[config.mk]
export PLATFORM = asap7
export DESIGN_NAME = ahb_req_queue
export DESIGN_NICKNAME = d
export VERILOG_FILES = /design/src/rtl/ahb_pkg.sv /design/src/rtl/sync_fifo.sv /design/src/rtl/ahb_req_queue.sv
export SDC_FILE = /design/constraint.sdc
export NUM_CORES = 1
export LEC_CHECK = 0
export BUFFER_PORTS_ARGS = -buffer_cell BUFx4_ASAP7_75t_R
export CAP_MARGIN = 10
export CORE_MARGIN = 1
export CORE_UTILIZATION = 40
export CORNER = BC
export DETAILED_ROUTE_END_ITERATION = 10
export HOLD_SLACK_MARGIN = 8.0
export PLACE_DENSITY = 0.66
export SYNTH_ARGS = -nofsm -noshare
export SYNTH_HDL_FRONTEND = slang
export SYNTH_HIERARCHICAL = 1
export SYNTH_MINIMUM_KEEP_SIZE = 0
export SYNTH_SLANG_ARGS = --single-unit
export TNS_END_PERCENT = 5
[constraint.sdc]
# times in ps, capacitances in fF
create_clock -name i_clk_ahb -period 880 [get_ports i_clk_ahb]
set_input_delay 176 -clock i_clk_ahb [delete_from_list [all_inputs] [get_ports i_clk_ahb]]
set_output_delay 176 -clock i_clk_ahb [all_outputs]
set_load 2 [all_outputs]
[src/rtl/ahb_pkg.sv]
// Shared types for the AHB request queue: the request record carried through the
// request FIFO and the read/write direction encoding.
package ahb_pkg;
    localparam int AHB_AW = 32;
    localparam int AHB_DW = 32;

    localparam logic RD = 1'b0;
    localparam logic WR = 1'b1;

    typedef struct packed {
        logic [AHB_AW-1:0] addr;
        logic              rd0_wr1;
        logic [AHB_DW-1:0] wr_data;
    } ahb_req_t;
endpackage

[src/rtl/sync_fifo.sv]
// Show-ahead synchronous FIFO; full/empty come from the occupancy counter.
// A push while full is accepted only when a pop happens in the same cycle.
module sync_fifo #(
    parameter int WIDTH = 8,
    parameter int DEPTH = 4
) (
    input  logic                           i_clk,
    input  logic                           i_rstn,
    input  logic                           i_push,
    input  logic [WIDTH-1:0]               i_data,
    input  logic                           i_pop,
    output logic [WIDTH-1:0]               o_data,
    output logic [$clog2(DEPTH+1)-1:0]     o_count,
    output logic                           o_full,
    output logic                           o_empty
);
    localparam int PW = $clog2(DEPTH);
    localparam int CW = $clog2(DEPTH+1);

    logic [WIDTH-1:0] r_mem [DEPTH];
    logic [PW-1:0]    r_wptr;
    logic [PW-1:0]    r_rptr;
    logic [CW-1:0]    r_count;
    logic             w_push;
    logic             w_pop;

    assign o_full  = (r_count == CW'(DEPTH));
    assign o_empty = (r_count == '0);
    assign w_pop   = i_pop && !o_empty;
    assign w_push  = i_push && (!o_full || w_pop);
    assign o_count = r_count;
    // Head is forced to zero when empty so the unreset storage never leaks out.
    assign o_data  = o_empty ? '0 : r_mem[r_rptr];

    always_ff @(posedge i_clk or negedge i_rstn) begin
        if (!i_rstn) begin
            r_wptr  <= '0;
            r_rptr  <= '0;
            r_count <= '0;
        end else begin
            if (w_push) r_wptr <= r_wptr + PW'(1);
            if (w_pop)  r_rptr <= r_rptr + PW'(1);
            case ({w_push, w_pop})
                2'b10:   r_count <= r_count + CW'(1);
                2'b01:   r_count <= r_count - CW'(1);
                default: r_count <= r_count;
            endcase
        end
    end

    always_ff @(posedge i_clk) begin
        if (w_push) r_mem[r_wptr] <= i_data;
    end
endmodule

[src/rtl/ahb_req_queue.sv]
// Command stage in front of ahb_master: request FIFO, in-order issue gated by read
// credits, and a response FIFO that can never be overrun by returning read data.
module ahb_req_queue
    import ahb_pkg::*;
#(
    parameter int REQ_DEPTH = 4,
    parameter int RSP_DEPTH = 4,
    parameter int AW        = AHB_AW,
    parameter int DW        = AHB_DW
) (
    input  logic                             i_clk_ahb,
    input  logic                             i_rstn_ahb,
    input  logic                             i_req_valid,
    output logic                             o_req_ready,
    input  logic [AW-1:0]                    i_req_addr,
    input  logic                             i_req_rd0_wr1,
    input  logic [DW-1:0]                    i_req_wr_data,
    output logic                             o_rsp_valid,
    input  logic                             i_rsp_ready,
    output logic [DW-1:0]                    o_rsp_data,
    output logic                             o_m_valid,
    output logic [AW-1:0]                    o_m_addr,
    output logic                             o_m_rd0_wr1,
    output logic [DW-1:0]                    o_m_wr_data,
    input  logic                             i_m_ready,
    input  logic                             i_m_rd_valid,
    input  logic [DW-1:0]                    i_m_rd_data,
    output logic [$clog2(REQ_DEPTH+1)-1:0]   o_req_count,
    output logic [$clog2(RSP_DEPTH+1)-1:0]   o_rd_outstanding,
    output logic                             o_err_unexp_rd
);
    localparam int CW = $clog2(RSP_DEPTH+1);

    ahb_req_t      w_req_in;
    ahb_req_t      w_head;
    logic          w_req_full;
    logic          w_req_empty;
    logic          w_issue;
    logic          w_issue_rd;
    logic          w_ret;
    logic          w_unexp;
    logic          w_rsp_full;
    logic          w_rsp_empty;
    logic          w_rsp_pop;
    logic [CW-1:0] w_rsp_count;
    logic [CW:0]   w_credit_sum;
    logic          w_credit_ok;
    logic [CW-1:0] r_rd_out;
    logic          r_err;

    assign w_req_in.addr    = i_req_addr;
    assign w_req_in.rd0_wr1 = i_req_rd0_wr1;
    assign w_req_in.wr_data = i_req_wr_data;

    // Push is gated by !full here, so the FIFO's pop-while-full admission never applies.
    sync_fifo #(.WIDTH($bits(ahb_req_t)), .DEPTH(REQ_DEPTH)) u_req_fifo (
        .i_clk   (i_clk_ahb),
        .i_rstn  (i_rstn_ahb),
        .i_push  (i_req_valid && o_req_ready),
        .i_data  (w_req_in),
        .i_pop   (w_issue),
        .o_data  (w_head),
        .o_count (o_req_count),
        .o_full  (w_req_full),
        .o_empty (w_req_empty)
    );

    assign o_req_ready  = !w_req_full;
    assign w_credit_sum = {1'b0, r_rd_out} + {1'b0, w_rsp_count};
    assign w_credit_ok  = (w_credit_sum < (CW+1)'(RSP_DEPTH));

    assign o_m_valid   = !w_req_empty && ((w_head.rd0_wr1 == WR) || w_credit_ok);
    assign o_m_addr    = w_head.addr;
    assign o_m_rd0_wr1 = w_head.rd0_wr1;
    assign o_m_wr_data = w_head.wr_data;

    assign w_issue    = o_m_valid && i_m_ready;
    assign w_issue_rd = w_issue && (w_head.rd0_wr1 == RD);
    assign w_ret      = i_m_rd_valid && (r_rd_out != '0);
    assign w_rsp_pop  = o_rsp_valid && i_rsp_ready;
    assign w_unexp    = i_m_rd_valid && ((r_rd_out == '0) || (w_rsp_full && !w_rsp_pop));

    sync_fifo #(.WIDTH(DW), .DEPTH(RSP_DEPTH)) u_rsp_fifo (
        .i_clk   (i_clk_ahb),
        .i_rstn  (i_rstn_ahb),
        .i_push  (w_ret),
        .i_data  (i_m_rd_data),
        .i_pop   (w_rsp_pop),
        .o_data  (o_rsp_data),
        .o_count (w_rsp_count),
        .o_full  (w_rsp_full),
        .o_empty (w_rsp_empty)
    );

    assign o_rsp_valid      = !w_rsp_empty;
    assign o_rd_outstanding = r_rd_out;
    assign o_err_unexp_rd   = r_err;

    always_ff @(posedge i_clk_ahb or negedge i_rstn_ahb) begin
        if (!i_rstn_ahb) begin
            r_rd_out <= '0;
            r_err    <= 1'b0;
        end else begin
            case ({w_issue_rd, w_ret})
                2'b10:   r_rd_out <= r_rd_out + CW'(1);
                2'b01:   r_rd_out <= r_rd_out - CW'(1);
                default: r_rd_out <= r_rd_out;
            endcase
            if (w_unexp) r_err <= 1'b1;
        end
    end
endmodule

# Word level (Yosys, flattened, before mapping)
# Memory sizes are Yosys's and may differ from the RTL's.
# Cells that the tools add are included.
[word_totals]
ff_bits = 18
mem_bits_rw = 388
word_cells = 68
n_memories = 2
[classes]
n_addsub = 11
n_lt_le_gt_ge = 1
n_eq_ne = 8
n_mux = 9
bitwise = 1
n_reduce_logical = 28
[mem_list]
columns = ["name", "depth", "word_bits", "read_ports", "rd_ports_with_merged_regs", "wr", "line_no", "text"]
rows = [
  ["u_req_fifo.r_mem", 4, 65, 1, 0, 1, "sync_fifo.sv:20", "logic [WIDTH-1:0] r_mem [DEPTH];"],
  ["u_rsp_fifo.r_mem", 4, 32, 1, 0, 1, "sync_fifo.sv:20", ""],
]
[ops]
columns = ["cell", "count"]
rows = [
  ["65-bit two-way mux", 1],
  ["32-bit two-way mux", 1],
  ["3-bit one-hot mux with 2 select lines", 3],
  ["1-bit logical AND", 12],
  ["3-bit by 1-bit adder with 3-bit output (second input constant)", 3],
  ["3-bit zero test", 3],
  ["3-bit by 1-bit subtractor with 3-bit output (second input constant)", 3],
  ["2-bit by 1-bit adder with 2-bit output (second input constant)", 4],
  ["2-bit by 1-bit equality test with 1-bit output (second input constant)", 3],
  ["2-bit equality test (second input constant)", 3],
  ["3-bit equality test (second input constant)", 2],
  ["2-bit nonzero test", 3],
  ["1-bit zero test", 5],
  ["3-bit by 3-bit adder with 4-bit output", 1],
  ["1-bit logical OR", 4],
  ["4-bit by 3-bit less-than comparator with 1-bit output (second input constant)", 1],
  ["1-bit two-way mux", 4],
  ["3-bit nonzero test", 1],
  ["1-bit inverter", 1],
]

# Logic depth before layout (Yosys ltp)
# Gate-level depths: netlist (run 1).
[depth]
ltp_word = 10
mapped_depth = 16
ltp_nobuf = 10

# Modules after synthesis
# Netlist (run 1), hierarchy kept.
[modules_own_cells]
columns = ["module", "instances", "cells_per_inst", "area_each_um2"]
rows = [
  ["sync_fifo (u_req_fifo)", 1, 1417, 183.927],
  ["sync_fifo (u_rsp_fifo)", 1, 726, 93.560],
  ["ahb_req_queue", 1, 41, 4.666],
]

# Worst setup path before layout (run 1)
# No wires, ideal clock.
[synth_timing]
path_kind = "register to output"
from = "register u_req_fifo.r_rptr[0]"
to = "output o_m_valid"
arrival_time_ps = 183.0
required_ps = 704.0
setup_slack_ps = 521.0
stages_incl_launch_ff = 8
path_buffers = 3
cell_sequence = "DFFASRHQNx1 BUFx2 BUFx2 BUFx2 NAND2x1 OA211x2 OA21x2 OA21x2"
[synth_via]
elab_chain_len = 4
[synth_rtl]
columns = ["item", "line_no", "text"]
rows = [
  ["start, declared", "sync_fifo.sv:22", "logic [PW-1:0] r_rptr;"],
  ["start signal, assigned", "sync_fifo.sv:42", "if (w_pop) r_rptr <= r_rptr + PW'(1);"],
  ["memory read 4 x 65 bit", "--", ""],
  ["65-bit two-way mux", "sync_fifo.sv:33", "assign o_data = o_empty ? '0 : r_mem[r_rptr];"],
  ["via o_m_rd0_wr1", "ahb_req_queue.sv:23", "output logic o_m_rd0_wr1,"],
  ["1-bit logical OR", "ahb_req_queue.sv:72", "assign o_m_valid = !w_req_empty && ((w_head.rd0_wr1 == WR) || w_credit_ok);"],
  ["1-bit logical AND", "ahb_req_queue.sv:72", ""],
  ["end, declared", "ahb_req_queue.sv:21", "output logic o_m_valid,"],
]
# The timed path passes the listed nets, and every way through them passes these cells.

# Worst setup path after layout (run 1)
[layout_timing]
from = "register u_req_fifo.r_rptr[0]"
to = "output o_m_wr_data[30]"
[layout_via]
elab_chain_len = 2
[layout_rtl]
columns = ["item", "line_no", "text"]
rows = [
  ["memory read 4 x 65 bit", "--", ""],
  ["65-bit two-way mux", "sync_fifo.sv:33", ""],
  ["end, declared", "ahb_req_queue.sv:24", "output logic [DW-1:0] o_m_wr_data,"],
]
# No other way between the ends.

==> results_dict.tcl, run 1 <==
set metrics [dict create \
    status "finished, violations left" \
    violations "slew limit" \
    max_freq_ghz 1.57 \
    syn_to_final_growth_pct 7.79 \
    drtAntennaViolNets 0 \
    cap_violations 0 \
    yosys-top-cells-area "DFFHQNx1 (40%), OA21x2 (11%), OA211x2 (8.3%), NAND2x1 (7.3%), NOR2x1 (5.3%)" \
    drv_slew 28 \
    seqCellArea_um2 120 \
    drt_first_pass_iters 5 \
    required_ps 704 \
    worst_pin_slew_ps 339 \
    seq_area_frac_synth_pct 42.5 \
    critPathCaptureType "output port" \
    drt_iter0_markers 294 \
    path_class "flop to output port" \
    ys.warnings.count 34 \
    vias 18961 \
    p_sw_share_pct 33.9 \
    crit_fanout 131 \
    worstPathCellList "BUFx6f > NAND2x1 > OA211x2 > OA21x2 > BUFx4" \
    htreeDepth 1 \
    grt_pass1_vias 17719 \
    tritoncts "built" \
    synth_top_area_share_pct 40.1 \
    synthFlopType "DFFHQNx1" \
    multi_input_area_um2 133 \
    min_path_type "flop to flop" \
    dieArea_um2 816 \
    grt_remaining_overflow 0 \
    die_w_um 28.6 \
    final_core_util_pct 43.3 \
    power.share.sequential_pct 34.8 \
    yosys_register_bits 406 \
    final.period_utilization_pct 72.5 \
    drive_above_1_share_pct 40.2 \
    synthMostInstantiatedCell "DFFHQNx1" \
    post_cts.repair.setup_buffers 0 \
    cts.clk_slew.worst_paths_ps 14 \
    drt_wl_total_um 6100 \
    m4_usage_pct 2.22 \
    fin_crit_ps 638 \
    tns_ps 0 \
    total_switching_power_mw 1.55 \
    final_nets 2361 \
    syn_inst 2184 \
    clock_path_buffers 3 \
    num_rows 98 \
    clk-insertion-delay-late_ps 74 \
    track_usage_pct 8.67 \
    place_area_um2 294 \
    post-route-cell-area_um2 304 \
    wire_per_inst_um 2.42 \
    synth_area_per_cell_um2 0.129 \
    ios 210 \
    antennaDiodeCount 0 \
    finalSetupViolations 0 \
    routed_via_density 7.52 \
    yosysUniqueCellTypes 32 \
    grt_pass1_wl_um 9400 \
    skew_ps 8.67 \
    coreArea_um2 702 \
    internal_power_mw 3.02 \
    fillCellCount 3352 \
    dp_hpwl_um 3580 \
    grt_max_degree 132 \
    maxSlewHeadroom_pct -5.90 \
    cts_made_buffers 22 \
    power_frac_comb_pct 52.9 \
    start_kind "flop" \
    cts_hold_buf 0 \
    netlist_area_um2 282 \
    leakagePower_nw 183 \
    critPathSlowestCell "DFFASRHQNx1" \
    async_flop_share_pct 4.43 \
    gp_congestion 0.546 \
    use_m3_pct 17.8 \
    busiest_layer "M2" \
    max_stage_delay_ps 114 \
    grt_setup_unrepaired "false" \
    root_buffer "BUFx8" \
    post_cts_resize_count 0 \
    use_m2_pct 20.2 \
    worstPathArrival_ps 462 \
    die_h_um 28.6 \
    drc 0 \
    numClockSinks 406 \
    synth_top_cell_by_area "DFFHQNx1" \
    ys_top_cells_by_count "DFFHQNx1 (388), OA21x2 (303), NAND2x1 (234)" \
    power_density_nw_per_um2 15000 \
    start_util_pct 40.2 \
    io_buffers 209 \
    peakVddDrop_mv 4.59 \
    finalHoldViolCount 0 \
    clkPwrFrac_pct 12.4 \
]
==> per-layer routing <==
layer / vias to the layer above / routed length [um] / share of wire [%]
M5: 0 / 225 / 3.7
M4: 152 / 492 / 8.1
M2: 10409 / 2430 / 40
M6: 0 / 0 / 0
M7: - / 0 / 0
M3: 980 / 2950 / 48
M1: 7420 / - / -
==> cell usage in the layout, fill, tap and decap left out, types with 3 or more instances in the layout <==
| cell | n |
|---|---|
| DFFHQNx1 | 388 |
| AND2x2 | 7 |
| BUFx4f | 3 |
| BUFx8 | 3 |
| DFFASRHQNx1 | 18 |
| NOR2x1 | 170 |
| OA211x2 | 200 |
| XNOR2x2 | 11 |
| BUFx4 | 209 |
| INVx1 | 221 |
| AND2x4 | 4 |
| AO211x2 | 3 |
| AO21x1 | 89 |
| AND3x1 | 41 |
| BUFx3 | 11 |
| AO21x2 | 112 |
| AND4x1 | 3 |
| NAND2x1 | 233 |
| BUFx16f | 19 |
| BUFx6f | 5 |
| BUFx24 | 4 |
| TIEHIx1 | 18 |
| OA21x2 | 303 |
| OR3x1 | 166 |
| AOI21x1 | 6 |
| OR2x2 | 4 |
| INVx3 | 6 |
==> logic make-up after synthesis <==
family / after synthesis / share of synthesized area (%)
AOI/OAI and AO/OA: 716 / 26.7
DFF: 406 / 42.5
buffers and inverters: 414 / 10.3
and+or+nand+nor: 633 / 19.8
xor gates and xnor gates: 12 / 0.687
other: 3 / 0.0465
==> power by group through the flow <==
stage               sequential, mW  combinational [mW]  clock (mW)
floorplan                     1.56                2.01           0
global placement              1.61                2.38           0
detailed placement            1.61                2.40           0
CTS                           1.59                2.41       0.573
global route                  1.61                2.52       0.592
finish                        1.59                2.41       0.566
==> worst max-delay path, delay by kind of cell, from the launching register on <==
| family | cells | cell delay, ps |
|---|---|---|
| buffers and inverters | 2 | 75 |
| AND/OR/NAND/NOR | 1 | 47 |
| AO/OA/AOI/OAI | 2 | 44 |
| flip-flops | 1 | 114 |
==> final timing paths <==
kind	startpoint	depth (start not counted)	slack (ps)	endpoint
worst max-delay path	u_req_fifo/r_rptr[0]	5	242	o_m_wr_data[30]
worst min-delay path	u_rsp_fifo/r_mem[2][10]	2	46	u_rsp_fifo/r_mem[2][10]
worst max register to register	u_req_fifo/r_rptr[1]	10	406	u_req_fifo/r_mem[2][28]
worst min register to register	u_rsp_fifo/r_mem[2][10]	2	46	u_rsp_fifo/r_mem[2][10]
max in group asynchronous	i_rstn_ahb	1	751	u_rsp_fifo/r_rptr[1]
min in group asynchronous	i_rstn_ahb	1	107	u_req_fifo/r_rptr[0]
==> state kept, by name (all words and copies together), names as in the netlist <==
signal              count
u_req_fifo/r_rptr       2
u_rsp_fifo/r_wptr       2
u_req_fifo/o_count      3
o_rd_outstanding        3
o_err_unexp_rd          1
u_req_fifo/r_wptr       2
u_rsp_fifo/r_rptr       2
u_req_fifo/r_mem      260
u_rsp_fifo/r_mem      128
u_rsp_fifo/o_count      3
==> area by class of cell <==
type	count	share of cell area, %
repair buffers	225	7.57
well taps	246	2.36
flip-flops and latches	406	39.4
clock inverters	8	0.316
multi-input cells	1361	43.8
tie cells	18	0.259
inverters	224	3.25
clock buffers	32	3.04
==> per-stage QoR <==
step	hold WS (ps)	power [mW]	std cells	setup WS (ps)
after detailed placement	44.6	4.01	2480	392
after global routing	46.7	4.72	2520	242
after CTS	45.3	4.57	2520	318
after floorplan	43.4	3.57	2199	521
after global placement	44.2	3.99	2480	404
final	45.7	4.57	2520	242
Power figures use the tool's default switching activity.
==> inputs of run 2 (changes only) <==
Settings changed: ABC_AREA set to 1, PLACE_DENSITY 0.66 to 0.68.
Clock period 880 ps to 550 ps, I/O delays scaled along.
==> run 2 against run 1 <==
The run now ends clean. Global-route usage shrank 0.36 points. Core utilization increased by 1.8 points. Synthesized cell count fell by 9.5%. Clock power up 74%. Die area down 5.4%. Critical endpoint is now u_req_fifo/r_mem[1][16]. Largest cell class unchanged.
==> results_dict.tcl, run 2 <==
set metrics [dict create \
    status "finished clean" \
    power_density_nw_per_um2 24600 \
    max_stage_delay_ps 54 \
    coreArea_um2 659 \
    fillCellCount 3170 \
    drt_iter0_markers 199 \
    worstPathCellList "BUFx3 > AO21x1 > AO21x1 > AOI21x1 > INVx1 > OAI21x1 > NAND3x1 > INVx1 > INVx1 > AOI21x1 > NAND2x2 > BUFx24 > NAND2x1 > OA21x2" \
    cpMostUsedCell "INVx1" \
    power_frac_comb_pct 52.6 \
    yosys_register_bits 406 \
    vias 17578 \
    worst-path-buf-inv 5 \
    total_switching_power_mw 2.57 \
    async_flop_share_pct 4.43 \
    mostFrequentLayoutCells "NAND2x1 (407), OA21x2 (390), AO21x1 (390), DFFHQNx1 (388), BUFx4 (209)" \
    syn_to_final_growth_pct 11.9 \
    ys.warnings.count 34 \
    synth_top_cell_by_area "DFFHQNx1" \
    synth_area_per_cell_um2 0.135 \
    dp_hpwl_um 3350 \
    io_buffers 209 \
    gp_congestion 0.552 \
    finalSetupViolations 0 \
    cts.clk_slew.worst_paths_ps 15 \
    drt_wl_total_um 5470 \
    num_rows 95 \
    ios 210 \
    synthFlopType "DFFHQNx1" \
    antennaDiodeCount 0 \
    cts_made_buffers 23 \
    grt_remaining_overflow 0 \
    drc 0 \
    final_common_cell "NAND2x1" \
    drv_slew 0 \
    clk-insertion-delay-late_ps 74 \
    die_w_um 27.8 \
    worst_pin_slew_ps 297 \
    grt_pass1_wl_um 8530 \
    crit_fanout 114 \
    peakVddDrop_mv 6.04 \
    synthMostInstantiatedCell "NAND2x1" \
    drive_above_1_share_pct 33.7 \
    path_class "flop to flop" \
    cap_violations 0 \
    drt_first_pass_iters 4 \
    tns_ps 0 \
    leakagePower_nw 174 \
    start_util_pct 40.3 \
    finalHoldViolCount 0 \
    power.share.sequential_pct 34.0 \
    routed_via_density 7.49 \
    finalPower_mw 7.32 \
    skew_ps 8.00 \
    top_regs "u_req_fifo/r_mem (260), u_rsp_fifo/r_mem (128)" \
    final_nets 2194 \
    min_path_type "input port to async pin" \
    clkPwrFrac_pct 13.4 \
    root_buffer "BUFx8" \
    grt_setup_unrepaired "false" \
    maxSlewHeadroom_pct 7.20 \
    crit_family "compound AO/OA/AOI/OAI gates" \
    seq_area_frac_synth_pct 45.1 \
    htreeDepth 1 \
    grt_pass1_vias 16637 \
    numClockSinks 406 \
    start_kind "flop" \
    track_usage_pct 8.31 \
    top_register "u_req_fifo/r_mem" \
    post_cts.repair.setup_buffers 0 \
    tritoncts "built" \
    syn_inst 1976 \
    yosys-top-cells-area "DFFHQNx1 (43%), OA21x2 (15%), NAND2x1 (13%), AO21x1 (13%), AOI21x1 (4.6%)" \
    fin_crit_ps 523 \
    critPathSlowestCell "DFFASRHQNx1" \
    dieArea_um2 772 \
    drtAntennaViolNets 0 \
    required_ps 612 \
    post_cts_resize_count 0 \
    p_sw_share_pct 35.1 \
    max_freq_ghz 1.91 \
    final.period_utilization_pct 95.0 \
    netlist_area_um2 266 \
    grt_max_degree 115 \
    largest_reg_flops 260 \
    ys_top_cells_by_count "NAND2x1 (409), AO21x1 (390), OA21x2 (390)" \
    yosysUniqueCellTypes 29 \
    synth_top_area_share_pct 42.6 \
    clock_path_buffers 3 \
    wire_per_inst_um 2.33 \
    internal_power_mw 4.75 \
    critPathCaptureType "flop" \
    cts_hold_buf 0 \
    worstPathArrival_ps 585 \
    die_h_um 27.8 \
]
-- run 2: area by class of cell --
cell class / instances / area [um^2] / share of cell area, %
well taps: 238 / 6.94 / 2.33
tie cells: 18 / 0.787 / 0.265
clock inverters: 8 / 1.82 / 0.613
multi-input cells: 1375 / 132 / 44.3
inverters: 35 / 1.78 / 0.598
flip-flops and latches: 406 / 120 / 40.3
clock buffers: 34 / 10.3 / 3.46
repair buffers: 232 / 24.1 / 8.10
-- run 2: worst paths after layout --
| kind | from | endpoint | slack [ps] | depth (start not counted) |
|---|---|---|---|---|
| setup / recovery | u_req_fifo/r_rptr[1] | u_req_fifo/r_mem[1][16] | 27 | 14 |
| hold reg to reg | u_rsp_fifo/r_mem[3][28] | u_rsp_fifo/r_mem[3][28] | 44 | 2 |
| setup reg to reg | u_req_fifo/r_rptr[1] | u_req_fifo/r_mem[1][16] | 27 | 14 |
| hold / removal | i_rstn_ahb | u_rsp_fifo/o_count[2] | 41 | 1 |
| min in group i_clk_ahb | u_rsp_fifo/r_mem[3][28] | u_rsp_fifo/r_mem[3][28] | 44 | 2 |
| max in group asynchronous | i_rstn_ahb | u_req_fifo/r_wptr[1] | 491 | 1 |
-- run 2: metrics by stage --
step | hold slack [ps] | util, % | std cells | worst slack [ps] | cell area (um^2)
global route | 35.7 | 45.1 | 2346 | 23.5 | 297
CTS | 36.4 | 45.1 | 2346 | 105 | 297
detailed placement | 44.0 | 43.3 | 2304 | 108 | 285
floorplan | 43.3 | - | 1991 | 156 | 267
global placement | 44.0 | 43.3 | 2304 | 108 | 285
finish | 40.7 | 45.1 | 2346 | 27.4 | 297
-- run 2: kinds of logic (layout without fill, tap and decap cells) --
group	after synthesis	after routing	share of synthesized area (%)
AO/OA/AOI/OAI	894	894	32.8
AND/OR/NAND/NOR	471	471	16.1
flip-flops	406	406	45.1
buffers and inverters	192	309	5.35
XOR/XNOR	10	10	0.603
other	3	18	0.0494
-- run 2: power by group through the flow --
stage / registers, mW / logic [mW] / clock network, mW
2_1_floorplan: 2.49 / 3.05 / 0
3_3_place_gp: 2.52 / 3.82 / 0
3_5_place_dp: 2.53 / 3.84 / 0
4_1_cts: 2.49 / 3.86 / 0.993
5_1_grt: 2.52 / 4.02 / 1.02
6_report: 2.49 / 3.85 / 0.984
-- run 2: per-layer routing --
layer	GRT usage (%)	up-vias	routed length (um)
M4	1.82	190	404
M2	20.0	9701	2270
M7	0	-	0
M3	16.5	812	2570
M6	0	0	0
M1	-	6875	-
M5	2.16	0	223
==> inputs of run 3 (changes only) <==
Settings changed: ABC_AREA 1 to 0, BUFFER_PORTS_ARGS -buffer_cell BUFx4_ASAP7_75t_R to -buffer_cell BUFx2_ASAP7_75t_R, RECOVER_POWER set to 100.
==> run 3 against run 2 <==
Worst hold slack improved by 0.98 ps. Core utilization is 2.7 points lower. Sequential cell count stayed put. The flow now finishes with violations (capacitance limit). Clock skew grew 1.8 ps. Critical path depth is 8 lower. Sequential power barely moved. First-iteration DRC count up 130%.
==> results_dict.tcl, run 3 (synthesized netlist as in run 1, its figures left out) <==
set metrics [dict create \
    worst_pin_slew_ps 281 \
    max_freq_ghz 1.97 \
    numClockSinks 406 \
    cts.clk_slew.worst_paths_ps 15 \
    status "finished, violations left" \
    post_cts.repair.setup_buffers 0 \
    gp_congestion 0.550 \
    worst-path-buf-inv 3 \
    worstPathCellList "BUFx6f > BUFx3 > NAND2x1 > OA211x2 > OA21x2 > BUFx2" \
    start_kind "flop" \
    required_ps 440 \
    top_register "u_req_fifo/r_mem" \
    routed_via_density 7.55 \
    place_area_um2 289 \
    final_nets 2372 \
    maxSlewHeadroom_pct 12.3 \
    coreArea_um2 702 \
    tns_ps 0 \
    drt_wl_total_um 6150 \
    skew_ps 9.84 \
    peakVddDrop_mv 8.29 \
    antennaDiodeCount 0 \
    startpoint "u_req_fifo/r_rptr[0]" \
    cap_violations 1 \
    cts_hold_buf 0 \
    path_class "flop to output port" \
    grt_remaining_overflow 0 \
    max_stage_delay_ps 61 \
    crit_fanout 123 \
    multi_input_area_um2 133 \
    fillCellCount 3399 \
    top_regs "u_req_fifo/r_mem (260), u_rsp_fifo/r_mem (128)" \
    drt_first_pass_iters 4 \
    vias 19098 \
    wl_m4_um 490 \
    clkPwrFrac_pct 12.0 \
    dp_cells 2490 \
    power.share.sequential_pct 35.7 \
    mostFrequentLayoutCells "DFFHQNx1 (388), OA21x2 (303), NAND2x1 (235), BUFx2 (230), INVx1 (221)" \
    drc 0 \
    crit_family "buffers and inverters" \
    ios 210 \
    reg2reg_to "u_rsp_fifo/r_mem[3][3]" \
    final_common_cell "DFFHQNx1" \
    grt_setup_unrepaired "false" \
    drtAntennaViolNets 0 \
    critPathCaptureType "output port" \
    leakagePower_nw 175 \
    htreeDepth 1 \
    io_buffers 209 \
    internal_power_mw 4.56 \
    worst-path-stages 6 \
    p_sw_share_pct 35.3 \
    largest_reg_flops 260 \
    power_density_nw_per_um2 23700 \
    ff2ff_path_depth 11 \
    wire_per_inst_um 2.43 \
    grt_max_degree 124 \
    min_path_type "input port to async pin" \
    die_h_um 28.6 \
    clk-insertion-delay-late_ps 75 \
    r2r_slack_ps 56 \
    dp_hpwl_um 3740 \
    finalSetupViolations 0 \
    fin_crit_ps 507 \
    finalPower_mw 7.06 \
    post_cts_resize_count 0 \
    wl_m3_um 3010 \
    grt_pass1_vias 17870 \
    drive_above_1_share_pct 40.4 \
    grt_pass1_wl_um 9450 \
    cts_made_buffers 23 \
    total_switching_power_mw 2.49 \
    finalHoldViolCount 0 \
    reg2reg_from "u_rsp_fifo/o_count[1]" \
    worstPathArrival_ps 397 \
    die_w_um 28.6 \
    seqCellArea_um2 120 \
    syn_to_final_growth_pct 5.50 \
    drv_slew 0 \
    num_rows 98 \
    drt_iter0_markers 463 \
    layoutNonFillerInstCount 2531 \
    tritoncts "built" \
    hold_slack_ps 41.7 \
    post-route-cell-area_um2 298 \
    violations "capacitance limit" \
    crit_end "o_m_addr[13]" \
    critPathSlowestCell "BUFx3" \
    start_util_pct 40.2 \
    root_buffer "BUFx8" \
    dieArea_um2 816 \
    track_usage_pct 8.73 \
    clock_path_buffers 3 \
    power_frac_comb_pct 52.3 \
    wl_m2_um 2470 \
    final.period_utilization_pct 92.2 \
]
run 3: cell count changes in the layout (fill, tap and decap cells not counted), moves of 166 or more:
cell     change
BUFx4      -209
OR3x1      +166
AO21x1     -301
BUFx2      +228
NAND2x1    -172
INVx1      +193
OA211x2    +200
run 3: area by class of cell:
type	count	area share, %
clock buffer	32	2.67
clock inverter	9	0.578
inverter	224	3.32
multi-input combinational	1361	44.6
sequential	406	40.3
tap	246	2.41
tie	18	0.264
timing repair buffer	235	5.89
run 3: worst min path at each step:
stage	endpoint	slack, ps
final	u_req_fifo/o_count[2]	42
after global routing	u_req_fifo/o_count[0]	37
after CTS	o_rd_outstanding[1]	37
after detailed placement	u_rsp_fifo/r_mem[1][0]	45
after global placement	u_rsp_fifo/r_mem[1][0]	44
after floorplan	u_rsp_fifo/r_mem[1][0]	43
run 3: stage by stage:
step | setup WS (ps) | util [%]
after floorplan | 213 | -
after global placement | 132 | 41.2
after detailed placement | 131 | 41.2
after CTS | 85.1 | 42.6
after global routing | 31.2 | 42.4
final | 43.1 | 42.4
run 3: power groups by stage:
| stage | Clock, mW | Sequential, mW | Combinational, mW |
|---|---|---|---|
| 6_report | 0.847 | 2.52 | 3.69 |
| 3_5_place_dp | 0 | 2.57 | 3.67 |
| 3_3_place_gp | 0 | 2.56 | 3.64 |
| 4_1_cts | 0.854 | 2.53 | 3.68 |
| 5_1_grt | 0.886 | 2.55 | 3.86 |
| 2_1_floorplan | 0 | 2.50 | 3.21 |
run 3: routing by layer:
layer	vias to the layer above	share of wire, %	track usage (%)
M7	-	0	0
M3	960	49	18.3
M2	10536	40	20.4
M1	7442	-	-
M4	158	8.0	2.08
M6	0	0	0
M5	2	2.9	1.60
run 3: worst register-to-register path, delay by kind of cell, from the launching register on:
family / cells / stage delay, ps
compound gates: 2 / 97
buf+inv: 4 / 119
flops: 1 / 60
simple gates: 5 / 213
